$ cat src/rtl/mul_ctrl_pkg.sv
// Shared constants and types for the multiplier command sequencer.
package mul_ctrl_pkg;

  localparam int unsigned OPND_W = 16;
  localparam int unsigned PROD_W = 32;

  localparam logic [3:0] OP_MUL_U = 4'h2;
  localparam logic [3:0] OP_MUL_S = 4'h3;
  localparam logic [3:0] DT_MUL   = 4'h2;

  localparam int unsigned TIMEOUT_DEFAULT = 32;

  typedef enum logic [1:0] {
    IDLE  = 2'd0,
    ISSUE = 2'd1,
    WAIT  = 2'd2,
    RESP  = 2'd3
  } state_t;

  function automatic logic op_is_legal(input logic [3:0] op);
    return (op == OP_MUL_U) || (op == OP_MUL_S);
  endfunction

endpackage

$ cat src/rtl/mul_sign_adj.sv
// Sign-magnitude helpers: operand magnitudes, result sign, and conditional
// two's-complement negation of the unsigned engine product.
module mul_sign_adj
  import mul_ctrl_pkg::*;
(
  input  logic [OPND_W-1:0] a,
  input  logic [OPND_W-1:0] b,
  input  logic              neg_in,
  input  logic [PROD_W-1:0] product,
  output logic [OPND_W-1:0] abs_a,
  output logic [OPND_W-1:0] abs_b,
  output logic              neg,
  output logic [PROD_W-1:0] product_adj
);

  // 0x8000 maps onto itself, which is the correct unsigned magnitude of -32768.
  always_comb begin
    abs_a       = a;
    abs_b       = b;
    neg         = a[OPND_W-1] ^ b[OPND_W-1];
    product_adj = product;
    if (a[OPND_W-1]) begin
      abs_a = ~a + 16'h0001;
    end else begin
      abs_a = a;
    end
    if (b[OPND_W-1]) begin
      abs_b = ~b + 16'h0001;
    end else begin
      abs_b = b;
    end
    if (neg_in && (product != 32'h0000_0000)) begin
      product_adj = ~product + 32'h0000_0001;
    end else begin
      product_adj = product;
    end
  end

endmodule

$ cat src/rtl/mul_ctrl.sv
// Command sequencer for the 16-bit shift-add multiplier engine.
// Define MUL_CTRL_TIMEOUT_EN to build the WAIT-state engine timeout.
module mul_ctrl
  import mul_ctrl_pkg::*;
#(
  parameter int unsigned TIMEOUT = TIMEOUT_DEFAULT
) (
  input  logic        clk,
  input  logic        n_rst,
  input  logic        cmd_valid,
  output logic        cmd_ready,
  input  logic [3:0]  cmd_op,
  input  logic [15:0] cmd_a,
  input  logic [15:0] cmd_b,
  output logic [15:0] mul_M,
  output logic [15:0] mul_Q,
  output logic        mul_start,
  output logic [3:0]  mul_dtype,
  input  logic        mul_done,
  input  logic [31:0] mul_result,
  output logic        rsp_valid,
  input  logic        rsp_ready,
  output logic [31:0] rsp_data,
  output logic        rsp_err,
  output logic        busy
);

  state_t      state_q, state_d;
  logic [15:0] mul_m_q, mul_m_d;
  logic [15:0] mul_q_q, mul_q_d;
  logic        mul_start_q, mul_start_d;
  logic [3:0]  mul_dtype_q, mul_dtype_d;
  logic        neg_q, neg_d;
  logic        rsp_valid_q, rsp_valid_d;
  logic [31:0] rsp_data_q, rsp_data_d;
  logic        rsp_err_q, rsp_err_d;
  logic        cmd_ready_q, cmd_ready_d;
  logic        busy_q, busy_d;

  logic [15:0] abs_a_s, abs_b_s;
  logic        neg_s;
  logic [31:0] prod_adj_s;
  logic        is_signed_s;

`ifdef MUL_CTRL_TIMEOUT_EN
  localparam int unsigned CNT_W = $clog2(TIMEOUT + 1);
  logic [CNT_W-1:0] cnt_q, cnt_d;
`else
  logic [31:0] unused_timeout_s;
  assign unused_timeout_s = 32'(TIMEOUT);
`endif

  assign is_signed_s = (cmd_op == OP_MUL_S);

  mul_sign_adj u_sign_adj (
    .a           (cmd_a),
    .b           (cmd_b),
    .neg_in      (neg_q),
    .product     (mul_result),
    .abs_a       (abs_a_s),
    .abs_b       (abs_b_s),
    .neg         (neg_s),
    .product_adj (prod_adj_s)
  );

  always_comb begin
    state_d     = state_q;
    mul_m_d     = mul_m_q;
    mul_q_d     = mul_q_q;
    mul_start_d = 1'b0;
    mul_dtype_d = 4'h0;
    neg_d       = neg_q;
    rsp_valid_d = rsp_valid_q;
    rsp_data_d  = rsp_data_q;
    rsp_err_d   = rsp_err_q;
`ifdef MUL_CTRL_TIMEOUT_EN
    cnt_d       = cnt_q;
`endif
    case (state_q)
      IDLE: begin
        if (cmd_valid) begin
          if (op_is_legal(cmd_op)) begin
            state_d     = ISSUE;
            mul_m_d     = is_signed_s ? abs_a_s : cmd_a;
            mul_q_d     = is_signed_s ? abs_b_s : cmd_b;
            neg_d       = is_signed_s & neg_s;
            mul_start_d = 1'b1;
            mul_dtype_d = DT_MUL;
          end else begin
            state_d     = RESP;
            rsp_valid_d = 1'b1;
            rsp_err_d   = 1'b1;
            rsp_data_d  = 32'h0000_0000;
          end
        end else begin
          state_d = IDLE;
        end
      end
      ISSUE: begin
        state_d = WAIT;
`ifdef MUL_CTRL_TIMEOUT_EN
        cnt_d   = '0;
`endif
      end
      WAIT: begin
        if (mul_done) begin
          state_d     = RESP;
          rsp_valid_d = 1'b1;
          rsp_err_d   = 1'b0;
          rsp_data_d  = prod_adj_s;
        end
`ifdef MUL_CTRL_TIMEOUT_EN
        else if (cnt_q == CNT_W'(TIMEOUT)) begin
          state_d     = RESP;
          rsp_valid_d = 1'b1;
          rsp_err_d   = 1'b1;
          rsp_data_d  = 32'h0000_0000;
        end else begin
          cnt_d = cnt_q + CNT_W'(1);
        end
`else
        else begin
          state_d = WAIT;
        end
`endif
      end
      RESP: begin
        if (rsp_ready) begin
          state_d     = IDLE;
          rsp_valid_d = 1'b0;
          rsp_err_d   = 1'b0;
          rsp_data_d  = 32'h0000_0000;
        end else begin
          state_d = RESP;
        end
      end
      default: begin
        state_d = IDLE;
      end
    endcase
    // Handshake flags follow the next state so they are registered yet aligned with it.
    cmd_ready_d = (state_d == IDLE);
    busy_d      = (state_d != IDLE);
  end

  always_ff @(posedge clk or negedge n_rst) begin
    if (!n_rst) begin
      state_q     <= IDLE;
      mul_m_q     <= 16'h0000;
      mul_q_q     <= 16'h0000;
      mul_start_q <= 1'b0;
      mul_dtype_q <= 4'h0;
      neg_q       <= 1'b0;
      rsp_valid_q <= 1'b0;
      rsp_data_q  <= 32'h0000_0000;
      rsp_err_q   <= 1'b0;
      cmd_ready_q <= 1'b1;
      busy_q      <= 1'b0;
    end else begin
      state_q     <= state_d;
      mul_m_q     <= mul_m_d;
      mul_q_q     <= mul_q_d;
      mul_start_q <= mul_start_d;
      mul_dtype_q <= mul_dtype_d;
      neg_q       <= neg_d;
      rsp_valid_q <= rsp_valid_d;
      rsp_data_q  <= rsp_data_d;
      rsp_err_q   <= rsp_err_d;
      cmd_ready_q <= cmd_ready_d;
      busy_q      <= busy_d;
    end
  end

`ifdef MUL_CTRL_TIMEOUT_EN
  always_ff @(posedge clk or negedge n_rst) begin
    if (!n_rst) begin
      cnt_q <= '0;
    end else begin
      cnt_q <= cnt_d;
    end
  end
`endif

  assign cmd_ready = cmd_ready_q;
  assign mul_M     = mul_m_q;
  assign mul_Q     = mul_q_q;
  assign mul_start = mul_start_q;
  assign mul_dtype = mul_dtype_q;
  assign rsp_valid = rsp_valid_q;
  assign rsp_data  = rsp_data_q;
  assign rsp_err   = rsp_err_q;
  assign busy      = busy_q;

endmodule

$ cat config.mk
export PLATFORM = asap7
export DESIGN_NAME = mul_ctrl
export DESIGN_NICKNAME = d
export VERILOG_FILES = /design/src/rtl/mul_ctrl_pkg.sv /design/src/rtl/mul_sign_adj.sv /design/src/rtl/mul_ctrl.sv
export SDC_FILE = /design/constraint.sdc
export NUM_CORES = 1
export LEC_CHECK = 0
export BUFFER_PORTS_ARGS = -buffer_cell BUFx2_ASAP7_75t_R
export CORE_AREA = 1 1 21.2 11.4
export CORNER = TC
export CTS_CLUSTER_DIAMETER = 8
export DETAILED_ROUTE_END_ITERATION = 7
export DIE_AREA = 0 0 22.2 12.4
export GPL_TIMING_DRIVEN = 0
export PLACE_DENSITY_LB_ADDON = 0.25
export REMOVE_ABC_BUFFERS = 1
export SYNTH_ARGS = -nofsm -noshare
export SYNTH_HDL_FRONTEND = slang
export SYNTH_SLANG_ARGS = --single-unit
$ cat constraint.sdc
# times in ps, capacitances in fF
create_clock -name clk -period 296 [get_ports clk]
set_clock_uncertainty 5 [all_clocks]
set_input_delay 14.8 -clock clk [delete_from_list [all_inputs] [get_ports clk]]
set_output_delay 14.8 -clock clk [all_outputs]
set_load 5 [all_outputs]
==> results by group, run 1 <==
Clocking
  • H-tree Lvls: 3
  • Sinks on Clock Net: 72
  • Clock transition at path regs: 23 ps
  • CTS buffer count: 9
  • Worst-Skew Late Latency: 66 ps
  • Longest Clk Path Bufs: 2
  • Root Driver: BUFx4
  • CTS tree: built

Hold path
  • Hold_sp: cmd_b[0]
  • Hold WC Path Type: in2reg

Finish
  • Post-Layout Inst Area: 95.5 um2
  • Share of post-route cells with drive strength above 1: 46.8%
  • Most frequent cells in the layout: BUFx2 (234), INVx1 (88), DFFASRHQNx1 (72), TIEHIx1 (72), OR3x1 (46)
  • NumNets Final: 909
  • Fin cells: 917
  • Area Growth Syn to Fin: 35.3%
  • Number of fill cells in the layout: 1072
  • Antenna cells: 0
  • Commonest non-fill, non-tap cell in the layout: BUFx2

Die
  • Core area: 207 um2
  • Die height: 12.4 um
  • Die area: 275 um2
  • Die width: 22.2 um
  • Starting Density: 34.1%
  • Row count: 38
  • I/O pins: 146

Power and ir drop
  • Max IR drop VDD: 0.00533 V
  • PwrDens: 16800 nW/um2
  • Pleak: 70.7 nW

Global routing
  • Overflow after GRT: 0
  • Largest net degree at the start of global routing: 28
  • First-pass GRT wire length: 3050 um
  • Gr usage total: 8.86%
  • Vias in the first global route: 6088

Synthesis
  • Sequential-to-total area share from yosys stat: 38.7%
  • Synth top area share: 38.7%
  • Synth Register Bits: 72
  • Post-Synthesis Cells: 531
  • Synth area leader: DFFASRHQNx1
  • Post-Syn Area: 70.6 um2
  • Avg Cell Area, Syn: 0.133 um2
  • Synth area leaders: DFFASRHQNx1 (39%), OA21x2 (6.5%), OR3x1 (5.8%), INVx1 (5.6%), XOR2x2 (4.8%)
  • Syn. warnings: 1
  • Count of different cell masters after synthesis: 31

STA
  • Post-route minimum period: 291 ps
  • Final setup fails: 0
  • Worst slew margin: 48.3%
  • Worst setup margin: 5.16 ps
  • Final Hold Vio Count: 0
  • Slew @ Worst Pin: 165 ps
  • Fin crit share: 98.3%
  • Slew Viols, Final: 0
  • Fmax: 3440 MHz
  • RSZ-0062 raised after global routing: true

Routing
  • Routed M3 length: 829 um
  • Residual DRC: 0
  • DRT M2 WL: 844 um
  • Drt total wl: 2040 um
  • Vias: 6382
  • Antenna Nets Post-Route: 0
  • Pre-Repair DR Iteration Count: 4
  • Wire per inst: 2.22 um
  • M4 WL: 228 um
  • Initial DRC Count: 131
  • Vias per inst: 6.96

Setup path
  • Crit path max-delay family: simple AND/OR/NAND/NOR gates
  • R2r startpoint: state_q[0]
  • Worst path buffer plus inverter count: 1
  • CP Capture Type: flip-flop
  • Critical-path cell list: BUFx3 > NAND2x1 > AOI211x1 > OR3x2 > OAI22x1 > OR3x1
  • Slowest cell on the critical path: DFFASRHQNx1
  • CP arrival: 334 ps
  • Critical Path RT: 339 ps
  • Worst Setup Start Kind: flip-flop
  • Worst-path fanout max: 6
  • Slowest stage delay, CP: 78 ps
  • Crit path launch: state_q[0]
  • Critical path class: reg2reg

Job
  • Max-cap violations: 0

Place
  • DP Worst Slack: -231 ps
  • Placed cells: 795
  • Placed Area: 84.8 um2
  • IO Port Bufs: 142
  • Placed wire-length estimate: 1410 um
  • Final GP Congestion: 0.565

Status
  • Status: finished clean
-- where the power goes --
group / internal [mW] / switching, mW / leakage, nW
registers: 0.443 / 0.0531 / 12.0
clock network: 0.110 / 0.111 / 2.45
logic: 0.371 / 0.512 / 56.3
total: 0.924 / 0.676 / 70.7
-- final timing paths --
kind | end | slack (ps) | cells past startpoint
setup / recovery | rsp_data[20] | 5 | 6
hold / removal | mul_Q[0] | 5 | 4
setup reg to reg | rsp_data[20] | 5 | 6
hold reg to reg | mul_Q[4] | 53 | 1
max in group asynchronous | rsp_data[20] | 204 | 7
min in group asynchronous | mul_Q[3] | 17 | 6
-- worst register-to-register path, delay by kind of cell, from the launching register on --
| family | cells | stage delay [ps] |
|---|---|---|
| compound gates | 2 | 56 |
| buf+inv | 1 | 30 |
| flops | 1 | 78 |
| simple gates | 3 | 105 |
-- metal layers --
layer	global-route usage (%)	part of all wire (%)	vias up
M5	3.70	6.3	4
M4	3.11	11	139
M6	0	0	2
M3	14.9	41	502
M1	-	-	2354
M7	0.107	0.15	-
M2	22.3	41	3381
-- area by class of cell --
type                            count  area, um2  share of cell area [%]
Tie cell                           75       3.28                    3.44
Clock buffer                       13       1.68                    1.76
Timing Repair Buffer              247       19.0                    19.9
Multi-Input combinational cell    339       37.6                    39.4
Sequential cell                    72       27.3                    28.6
Tap cell                           76       2.22                    2.32
Inverter                           91       4.10                    4.29
Timing Repair inverter              1      0.102                   0.107
Clock inverter                      3      0.248                   0.260
-- registers in the layout, indices dropped and copies added, names as in the netlist --
register   flops
rsp_data      32
mul_M         16
mul_Q         16
state_q        2
busy           1
cmd_ready      1
mul_dtype      1
neg_q          1
rsp_err        1
rsp_valid      1
-- kinds of logic after synthesis --
| kind of cell | Yosys count | share of synthesized area (%) |
|---|---|---|
| buf+inv | 122 | 9.17 |
| xor+xnor | 37 | 8.41 |
| flops | 72 | 38.7 |
| simple gates | 181 | 24.0 |
| other cells | 2 | 0.124 |
| compound gates | 117 | 19.6 |
-- synth_stat cells (all sizes together) --
cell type,number
TIEHI,1
AO32,5
OAI21,13
OR3,47
XNOR2,16
DFFASRHQN,72
AO221,1
AO31,1
AND3,22
TIELO,1
NOR3,3
OR5,12
OR4,20
AND4,16
XOR2,21
AOI211,3
OAI22,3
OA31,5
BUF,31
OR2,25
NOR2,11
AO22,16
OA21,45
AOI21,12
AO21,10
AND2,5
INV,91
NAND2,20
OA211,3
-- stage by stage --
step	hold slack [ps]	total power, mW	TNS, ps	util [%]
after floorplan	-16.9	1.08	-6997	-
after global placement	41.3	1.31	-13053	40.6
after detailed placement	39.1	1.32	-8610	41.0
after CTS	0.185	1.58	0	45.5
after global routing	0.708	1.66	-3.15	46.2
final	5.19	1.60	0	46.2
-- repair_timing --
item,CTS,global route
gates resized for setup,14,2
endpoints found under the setup margin,67,35
hold endpoints to repair,94,2
hold buffers,90,2
cloned,2,3
setup buffers,2,7
pin swaps,2,5
No activity file was read; power rests on OpenSTA's default activity.
==> inputs of run 2 (changes only) <==
--- a/config.mk
+++ b/config.mk
@@ -5,7 +5,7 @@
 export SDC_FILE = /design/constraint.sdc
 export NUM_CORES = 1
 export LEC_CHECK = 0
-export BUFFER_PORTS_ARGS = -buffer_cell BUFx2_ASAP7_75t_R
+export BUFFER_PORTS_ARGS = -buffer_cell BUFx4_ASAP7_75t_R
 export CORE_AREA = 1 1 21.2 11.4
 export CORNER = TC
 export CTS_CLUSTER_DIAMETER = 8
==> results by group, run 2 (synthesis gave the netlist of run 1 again) <==
Status
  • Status: finished clean

Routing
  • Residual DRC: 0 (unchanged)
  • Initial DRC Count: 81 (-38%)
  • Wire per inst: 2.24 um (+1.0%)
  • Pre-Repair DR Iteration Count: 4 (unchanged)
  • Drt total wl: 2030 um (about the same)
  • Vias per inst: 7.00 (+0.64%)
  • Antenna Nets Post-Route: 0 (unchanged)
  • Vias: 6353 (-0.45%)

STA
  • Worst setup margin: 3.10 ps (-2.06 ps)
  • Fin crit share: 99.0% (+0.70 points)
  • Slew Viols, Final: 0 (unchanged)
  • Slew @ Worst Pin: 165 ps (-0.191 ps)
  • Final setup fails: 0 (unchanged)
  • RSZ-0062 raised after global routing: true
  • Final Hold Vio Count: 0 (unchanged)
  • Fmax: 3410 MHz (-0.70%)
  • Worst slew margin: 48.4% (+0.059 points)
  • Post-route minimum period: 293 ps (+2.06 ps)

Clocking
  • H-tree Lvls: 3 (unchanged)
  • CTS tree: built
  • Sinks on Clock Net: 72 (unchanged)
  • Root Driver: BUFx4
  • Clock transition at path regs: 26 ps (+3 ps)
  • CTS buffer count: 9 (unchanged)
  • Longest Clk Path Bufs: 2 (unchanged)
  • Worst-Skew Late Latency: 66 ps (about the same)

Place
  • Final GP Congestion: 0.562 (-0.46%)
  • IO Port Bufs: 142 (unchanged)
  • Placed wire-length estimate: 1400 um (-0.77%)
  • DP Worst Slack: -232 ps (-0.704 ps)

Die
  • I/O pins: 146 (unchanged)
  • Die area: 275 um2 (unchanged)
  • Die width: 22.2 um (unchanged)
  • Starting Density: 34.1% (unchanged)
  • Row count: 38 (unchanged)
  • Die height: 12.4 um (unchanged)
  • Core area: 207 um2 (unchanged)

Hold path
  • Hold_sp: cmd_b[12]
  • Hold WC Path Type: in2reg
  • End of the worst hold path: mul_Q[15]
  • Hold Path Stages: 5 (+1)

Finish
  • Max reg flops: 32 (unchanged)
  • Area Growth Syn to Fin: 39.1%
  • NumNets Final: 899 (-1.1%)
  • Share of post-route cells with drive strength above 1: 46.2% (-0.64 points)
  • Most frequent cells in the layout: BUFx4 (151), INVx1 (88), BUFx2 (79)
  • Multi-input gate area: 37.6 um2 (unchanged)
  • Number of fill cells in the layout: 1071 (-0.093%)
  • Commonest non-fill, non-tap cell in the layout: BUFx4
  • Register area: 27.3 um2 (unchanged)
  • Antenna cells: 0 (unchanged)

Global routing
  • First-pass GRT wire length: 3000 um (-1.4%)
  • Vias in the first global route: 5816 (-4.5%)
  • Overflow after GRT: 0 (unchanged)
  • Gr usage total: 8.76% (-0.10 points)
  • Largest net degree at the start of global routing: 41 (+46%)

Power and ir drop
  • Max IR drop VDD: 0.00573 V (+7.5%)
  • Tot Pwr: 1.66 mW (+4.0%)
  • Pleak: 77.1 nW (+9.0%)
  • PwrDens: 17000 nW/um2 (+1.1%)

Setup path
  • R2r startpoint: state_q[1]
  • Reg2reg path depth: 6 (unchanged)
  • Worst-path fanout max: 7 (+1)
  • Critical path class: reg2reg
  • Worst R2R End: rsp_data[8]
  • Worst Setup Start Kind: flip-flop
  • Reg-to-reg slack, setup: 3 ps (-2 ps)
  • CP arrival: 348 ps (+14 ps)
  • Critical Path RT: 351 ps (+12 ps)
  • CP Capture Type: flip-flop

Job
  • Max-cap violations: 0 (unchanged)
==> run 2: cell types whose count changed in the layout (fill, tap and decap cells not counted), moves of 2 or more <==
cell     delta
BUFx3       +4
BUFx4     +142
INVx5       +2
BUFx16f     -2
BUFx2     -155
BUFx8       -2
==> run 2: where the power goes <==
part / total (mW) / switching (mW) / leakage, nW / internal [mW]
Combinational: 0.977 / 0.515 / 63.2 / 0.462
Clock: 0.194 / 0.115 / 1.97 / 0.0787
Sequential: 0.494 / 0.0508 / 12.0 / 0.443
Total: 1.66 / 0.681 / 77.1 / 0.984
==> run 2: how the worst max path moves through the flow <==
| stage | from | to | slack (ps) | depth (start not counted) |
|---|---|---|---|---|
| floorplan | state_q[1] | rsp_data[1] | -131 | 5 |
| global route | state_q[1] | rsp_data[15] | -4 | 6 |
| CTS | state_q[1] | neg_q | 3 | 5 |
| finish | state_q[1] | rsp_data[8] | 3 | 6 |
| global placement | state_q[1] | rsp_data[8] | -238 | 5 |
| detailed placement | state_q[0] | mul_M[15] | -232 | 6 |
==> run 2: routing by layer <==
| metal | track usage, % | wire, um |
|---|---|---|
| M2 | 21.5 | 844 |
| M7 | 0 | 0 |
| M3 | 15.1 | 847 |
| M4 | 3.61 | 214 |
| M6 | 0 | 0 |
| M5 | 3.21 | 128 |
==> run 2: area by class of cell <==
| type | instances | share of cell area, % |
|---|---|---|
| Multi-Input combinational cell | 339 | 38.3 |
| Sequential cell | 72 | 27.8 |
| Tie cell | 75 | 3.34 |
| Clock buffer | 10 | 1.14 |
| Timing Repair inverter | 1 | 0.104 |
| Clock inverter | 6 | 0.520 |
| Inverter | 91 | 4.16 |
| Timing Repair Buffer | 237 | 22.4 |
| Tap cell | 76 | 2.26 |
==> run 2: through the flow <==
| step | util, % | TNS [ps] | hold WS, ps | cells | area, um2 |
|---|---|---|---|---|---|
| after floorplan | - | -6997 | -16.9 | 573 | 71.3 |
| after global placement | 42.6 | -13181 | 47.0 | 791 | 88.0 |
| after detailed placement | 42.8 | -8386 | 48.1 | 793 | 88.4 |
| after CTS | 46.7 | 0 | 0.244 | 890 | 96.6 |
| after global routing | 47.5 | -8.90 | 0.701 | 907 | 98.2 |
| final | 47.5 | 0 | 6.91 | 907 | 98.2 |
==> run 2: repair_timing <==
item | in CTS | in global routing
hold endpoints to repair | 134 | 3
endpoints found under the setup margin | 67 | 37
hold buffers | 76 | 3
setup buffers | 2 | 12
gates resized for setup | 13 | 1
gates cloned | 3 | 2
pin swaps | 1 | 9
==> run 2: worst max-delay path, stage by stage, from the launching register on <==
cell and delay (ps):
DFFASRHQNx1 76, INVx2 21, BUFx6f 22, AOI211x1 45
NOR3x2 44, AO32x1 42, OR3x1 27
==> inputs of run 3 (changes only) <==
--- a/config.mk
+++ b/config.mk
@@ -5,12 +5,13 @@
 export SDC_FILE = /design/constraint.sdc
 export NUM_CORES = 1
 export LEC_CHECK = 0
+export ABC_AREA = 1
 export BUFFER_PORTS_ARGS = -buffer_cell BUFx4_ASAP7_75t_R
-export CORE_AREA = 1 1 21.2 11.4
+export CORE_AREA = 1 1 22.3 11.9
 export CORNER = TC
 export CTS_CLUSTER_DIAMETER = 8
 export DETAILED_ROUTE_END_ITERATION = 7
-export DIE_AREA = 0 0 22.2 12.4
+export DIE_AREA = 0 0 23.3 12.9
 export GPL_TIMING_DRIVEN = 0
 export PLACE_DENSITY_LB_ADDON = 0.25
 export REMOVE_ABC_BUFFERS = 1
==> results by group, run 3 <==
Status
  • Status: finished clean

Finish
  • Area Growth Syn to Fin: 39.6%
  • Commonest non-fill, non-tap cell in the layout: BUFx4
  • Share of post-route cells with drive strength above 1: 37.4% (-8.8 points)
  • NumNets Final: 1058 (+18%)
  • Most frequent cells in the layout: BUFx4 (151), BUFx2 (121), INVx1 (118)
  • Antenna cells: 0 (unchanged)
  • Utilization after layout: 47.8% (+0.33 points)
  • Max reg flops: 32 (unchanged)

Die
  • Die width: 23.3 um (+5.0%)
  • I/O pins: 146 (unchanged)
  • Die area: 301 um2 (+9.2%)
  • Core area: 229 um2 (+11%)
  • Die height: 12.9 um (+4.0%)
  • Row count: 40 (+5.3%)
  • Starting Density: 34.2% (+0.10 points)

Place
  • Placed wire-length estimate: 1520 um (+8.9%)
  • IO Port Bufs: 142 (unchanged)
  • Final GP Congestion: 0.559 (-0.53%)

Setup path
  • Worst Setup Start Kind: primary input
  • Slowest cell on the critical path: AND3x1
  • CP dominant cell by count: AOI21x1
  • Slowest stage delay, CP: 85 ps (+9 ps)
  • Critical Path RT: 339 ps (-12 ps)
  • CP arrival: 324 ps (-24 ps)
  • Worst-path fanout max: 16 (+9)
  • Critical-path cell list: BUFx4 > INVx1 > NOR3x1 > AND3x1 > INVx2 > AOI21x1 > XNOR2x2 > AOI21x1
  • Critical path class: in2reg
  • CP Capture Type: flip-flop
  • Reg2reg path depth: 8 (+2)

Hold path
  • Hold Path Stages: 5 (unchanged)
  • Hold WC Path Type: in2reg

STA
  • Slew @ Worst Pin: 146 ps (-18.8 ps)
  • Slew Viols, Final: 0 (unchanged)
  • Final setup fails: 0 (unchanged)
  • RSZ-0062 raised after global routing: false
  • Final Hold Vio Count: 0 (unchanged)
  • Fmax: 3560 MHz (+4.3%)
  • Fin crit share: 94.9% (-4.1 points)
  • Post-route minimum period: 281 ps (-12.1 ps)
  • Worst slew margin: 54.2% (+5.9 points)

Synthesis
  • Post-Syn Area: 78.5 um2 (+11%)
  • Synth Register Bits: 72 (unchanged)
  • Synth area leader: DFFASRHQNx1
  • Post-Synthesis Cells: 643 (+21%)
  • Ys flop type: DFFASRHQNx1
  • Avg Cell Area, Syn: 0.122 um2 (-8.1%)
  • Synth top area share: 34.8% (-3.9 points)
  • Synth top cells by count: INVx1 (120), NOR2x1 (99), NAND2x1 (78), DFFASRHQNx1 (72), OAI21x1 (69)
  • Synth area leaders: DFFASRHQNx1 (35%), NOR2x1 (11%), OAI21x1 (10%), NAND2x1 (8.7%), INVx1 (6.7%)
  • Synth async-reset ratio: 100% (unchanged)
  • Most common cell in the synthesized netlist: INVx1
  • Sequential-to-total area share from yosys stat: 34.8% (-3.9 points)
  • Syn. warnings: 1 (unchanged)
  • Count of different cell masters after synthesis: 32 (+3.2%)

Clocking
  • Worst-Skew Late Latency: 67 ps (about the same)
  • H-tree Lvls: 3 (unchanged)
  • Sinks on Clock Net: 72 (unchanged)
  • Longest Clk Path Bufs: 2 (unchanged)
  • CTS tree: built
  • Root Driver: BUFx4
  • CTS buffer count: 9 (unchanged)
  • Clock transition at path regs: 23 ps (-3 ps)

Routing
  • Pre-Repair DR Iteration Count: 4 (unchanged)
  • Vias: 6700 (+5.5%)
  • Initial DRC Count: 101 (+25%)
  • Wire per inst: 2.01 um (-11%)
  • Residual DRC: 0 (unchanged)
  • Antenna Nets Post-Route: 0 (unchanged)
  • Vias per inst: 6.26 (-11%)
  • Drt total wl: 2150 um (+5.6%)

Power and ir drop
  • Tot Pwr: 1.71 mW (+2.7%)
  • Max IR drop VDD: 0.00630 V (+10%)
  • PwrDens: 15600 nW/um2 (-8.1%)
  • Pleak: 84.1 nW (+9.1%)

Global routing
  • Gr usage total: 8.76% (about the same)
  • First-pass GRT wire length: 3230 um (+7.7%)
  • Vias in the first global route: 6179 (+6.2%)
  • Largest net degree at the start of global routing: 56 (+37%)
  • Overflow after GRT: 0 (unchanged)

Job
  • Max-cap violations: 0 (unchanged)
## run 3: cell types whose count changed after synthesis, moves of 12 or more
cell     change
AND2x2      +18
OAI21x1     +56
OR4x1       -19
OA21x2      -35
AND4x1      -14
AO22x1      -12
NAND2x1     +58
OR5x1       -12
INVx1       +29
OR2x2       -24
NOR2x1      +88
OR3x1       -41
AO21x1      +24
## run 3: report_power, final
group	leakage, nW	switching, mW	internal [mW]
registers	12.5	0.0675	0.448
clock network	2.49	0.110	0.112
logic	69.1	0.558	0.413
total	84.1	0.736	0.973
## run 3: timing repair
item	CTS	global route
hold endpoints to repair	140	1
hold buffers	121	1
pin swaps	3	1
endpoints found under the setup margin	71	8
gates cloned	3	1
setup buffers	7	7
## run 3: worst max-delay path: cells and delay by family
kind	cells	cell delay (ps)
AO/OA/AOI/OAI	2	37
XOR/XNOR	1	39
buffers and inverters	3	77
AND/OR/NAND/NOR	2	146
## run 3: routing by layer
layer	GRT usage [%]	wire length, um	vias up
M7	0	0	-
M6	0	0	0
M5	2.95	105	2
M4	3.14	198	130
M3	14.2	850	354
M2	23.3	992	3609
M1	-	-	2605
## run 3: worst paths after layout
check                            from            to  slack [ps]
max in group asynchronous       n_rst     cmd_ready         221
setup / recovery            cmd_op[1]     mul_M[12]          15
hold / removal               cmd_b[4]      mul_Q[4]           5
hold reg to reg              mul_Q[1]      mul_Q[1]          51
min in group asynchronous       n_rst  rsp_data[29]          16
setup reg to reg           state_q[0]  rsp_data[16]          18
## run 3: kinds of logic after synthesis
group / count (synthesis) / share of synthesized area [%]
AND/OR/NAND/NOR: 248 / 29.3
AO/OA/AOI/OAI: 148 / 21.1
buffers and inverters: 148 / 9.64
flip-flops: 72 / 34.8
XOR/XNOR: 25 / 5.11
other: 2 / 0.111
## run 3: layout make-up
| type | instances | area (um2) |
|---|---|---|
| Inverter | 124 | 5.61 |
| Multi-Input combinational cell | 424 | 44.1 |
| Timing Repair Buffer | 278 | 24.9 |
| Sequential cell | 72 | 27.3 |
| Clock inverter | 3 | 0.233 |
| Timing Repair inverter | 1 | 0.0875 |
| Tie cell | 75 | 3.28 |
| Fill cell | 1266 | 120 |
| Clock buffer | 13 | 1.71 |
| Tap cell | 80 | 2.33 |
## run 3: per-stage QoR
step / cell area, um2 / std cells / hold WS, ps / worst slack [ps] / TNS [ps]
after global routing: 110 / 1070 / 0.532 / 6.86 / 0
final: 110 / 1070 / 5.04 / 15.2 / 0
after CTS: 109 / 1061 / 0.0595 / 3.61 / 0
after global placement: 96.4 / 914 / 45.9 / -157 / -6678
after floorplan: 79.6 / 692 / -16.9 / -96.5 / -2732
after detailed placement: 96.4 / 914 / 45.9 / -159 / -6661
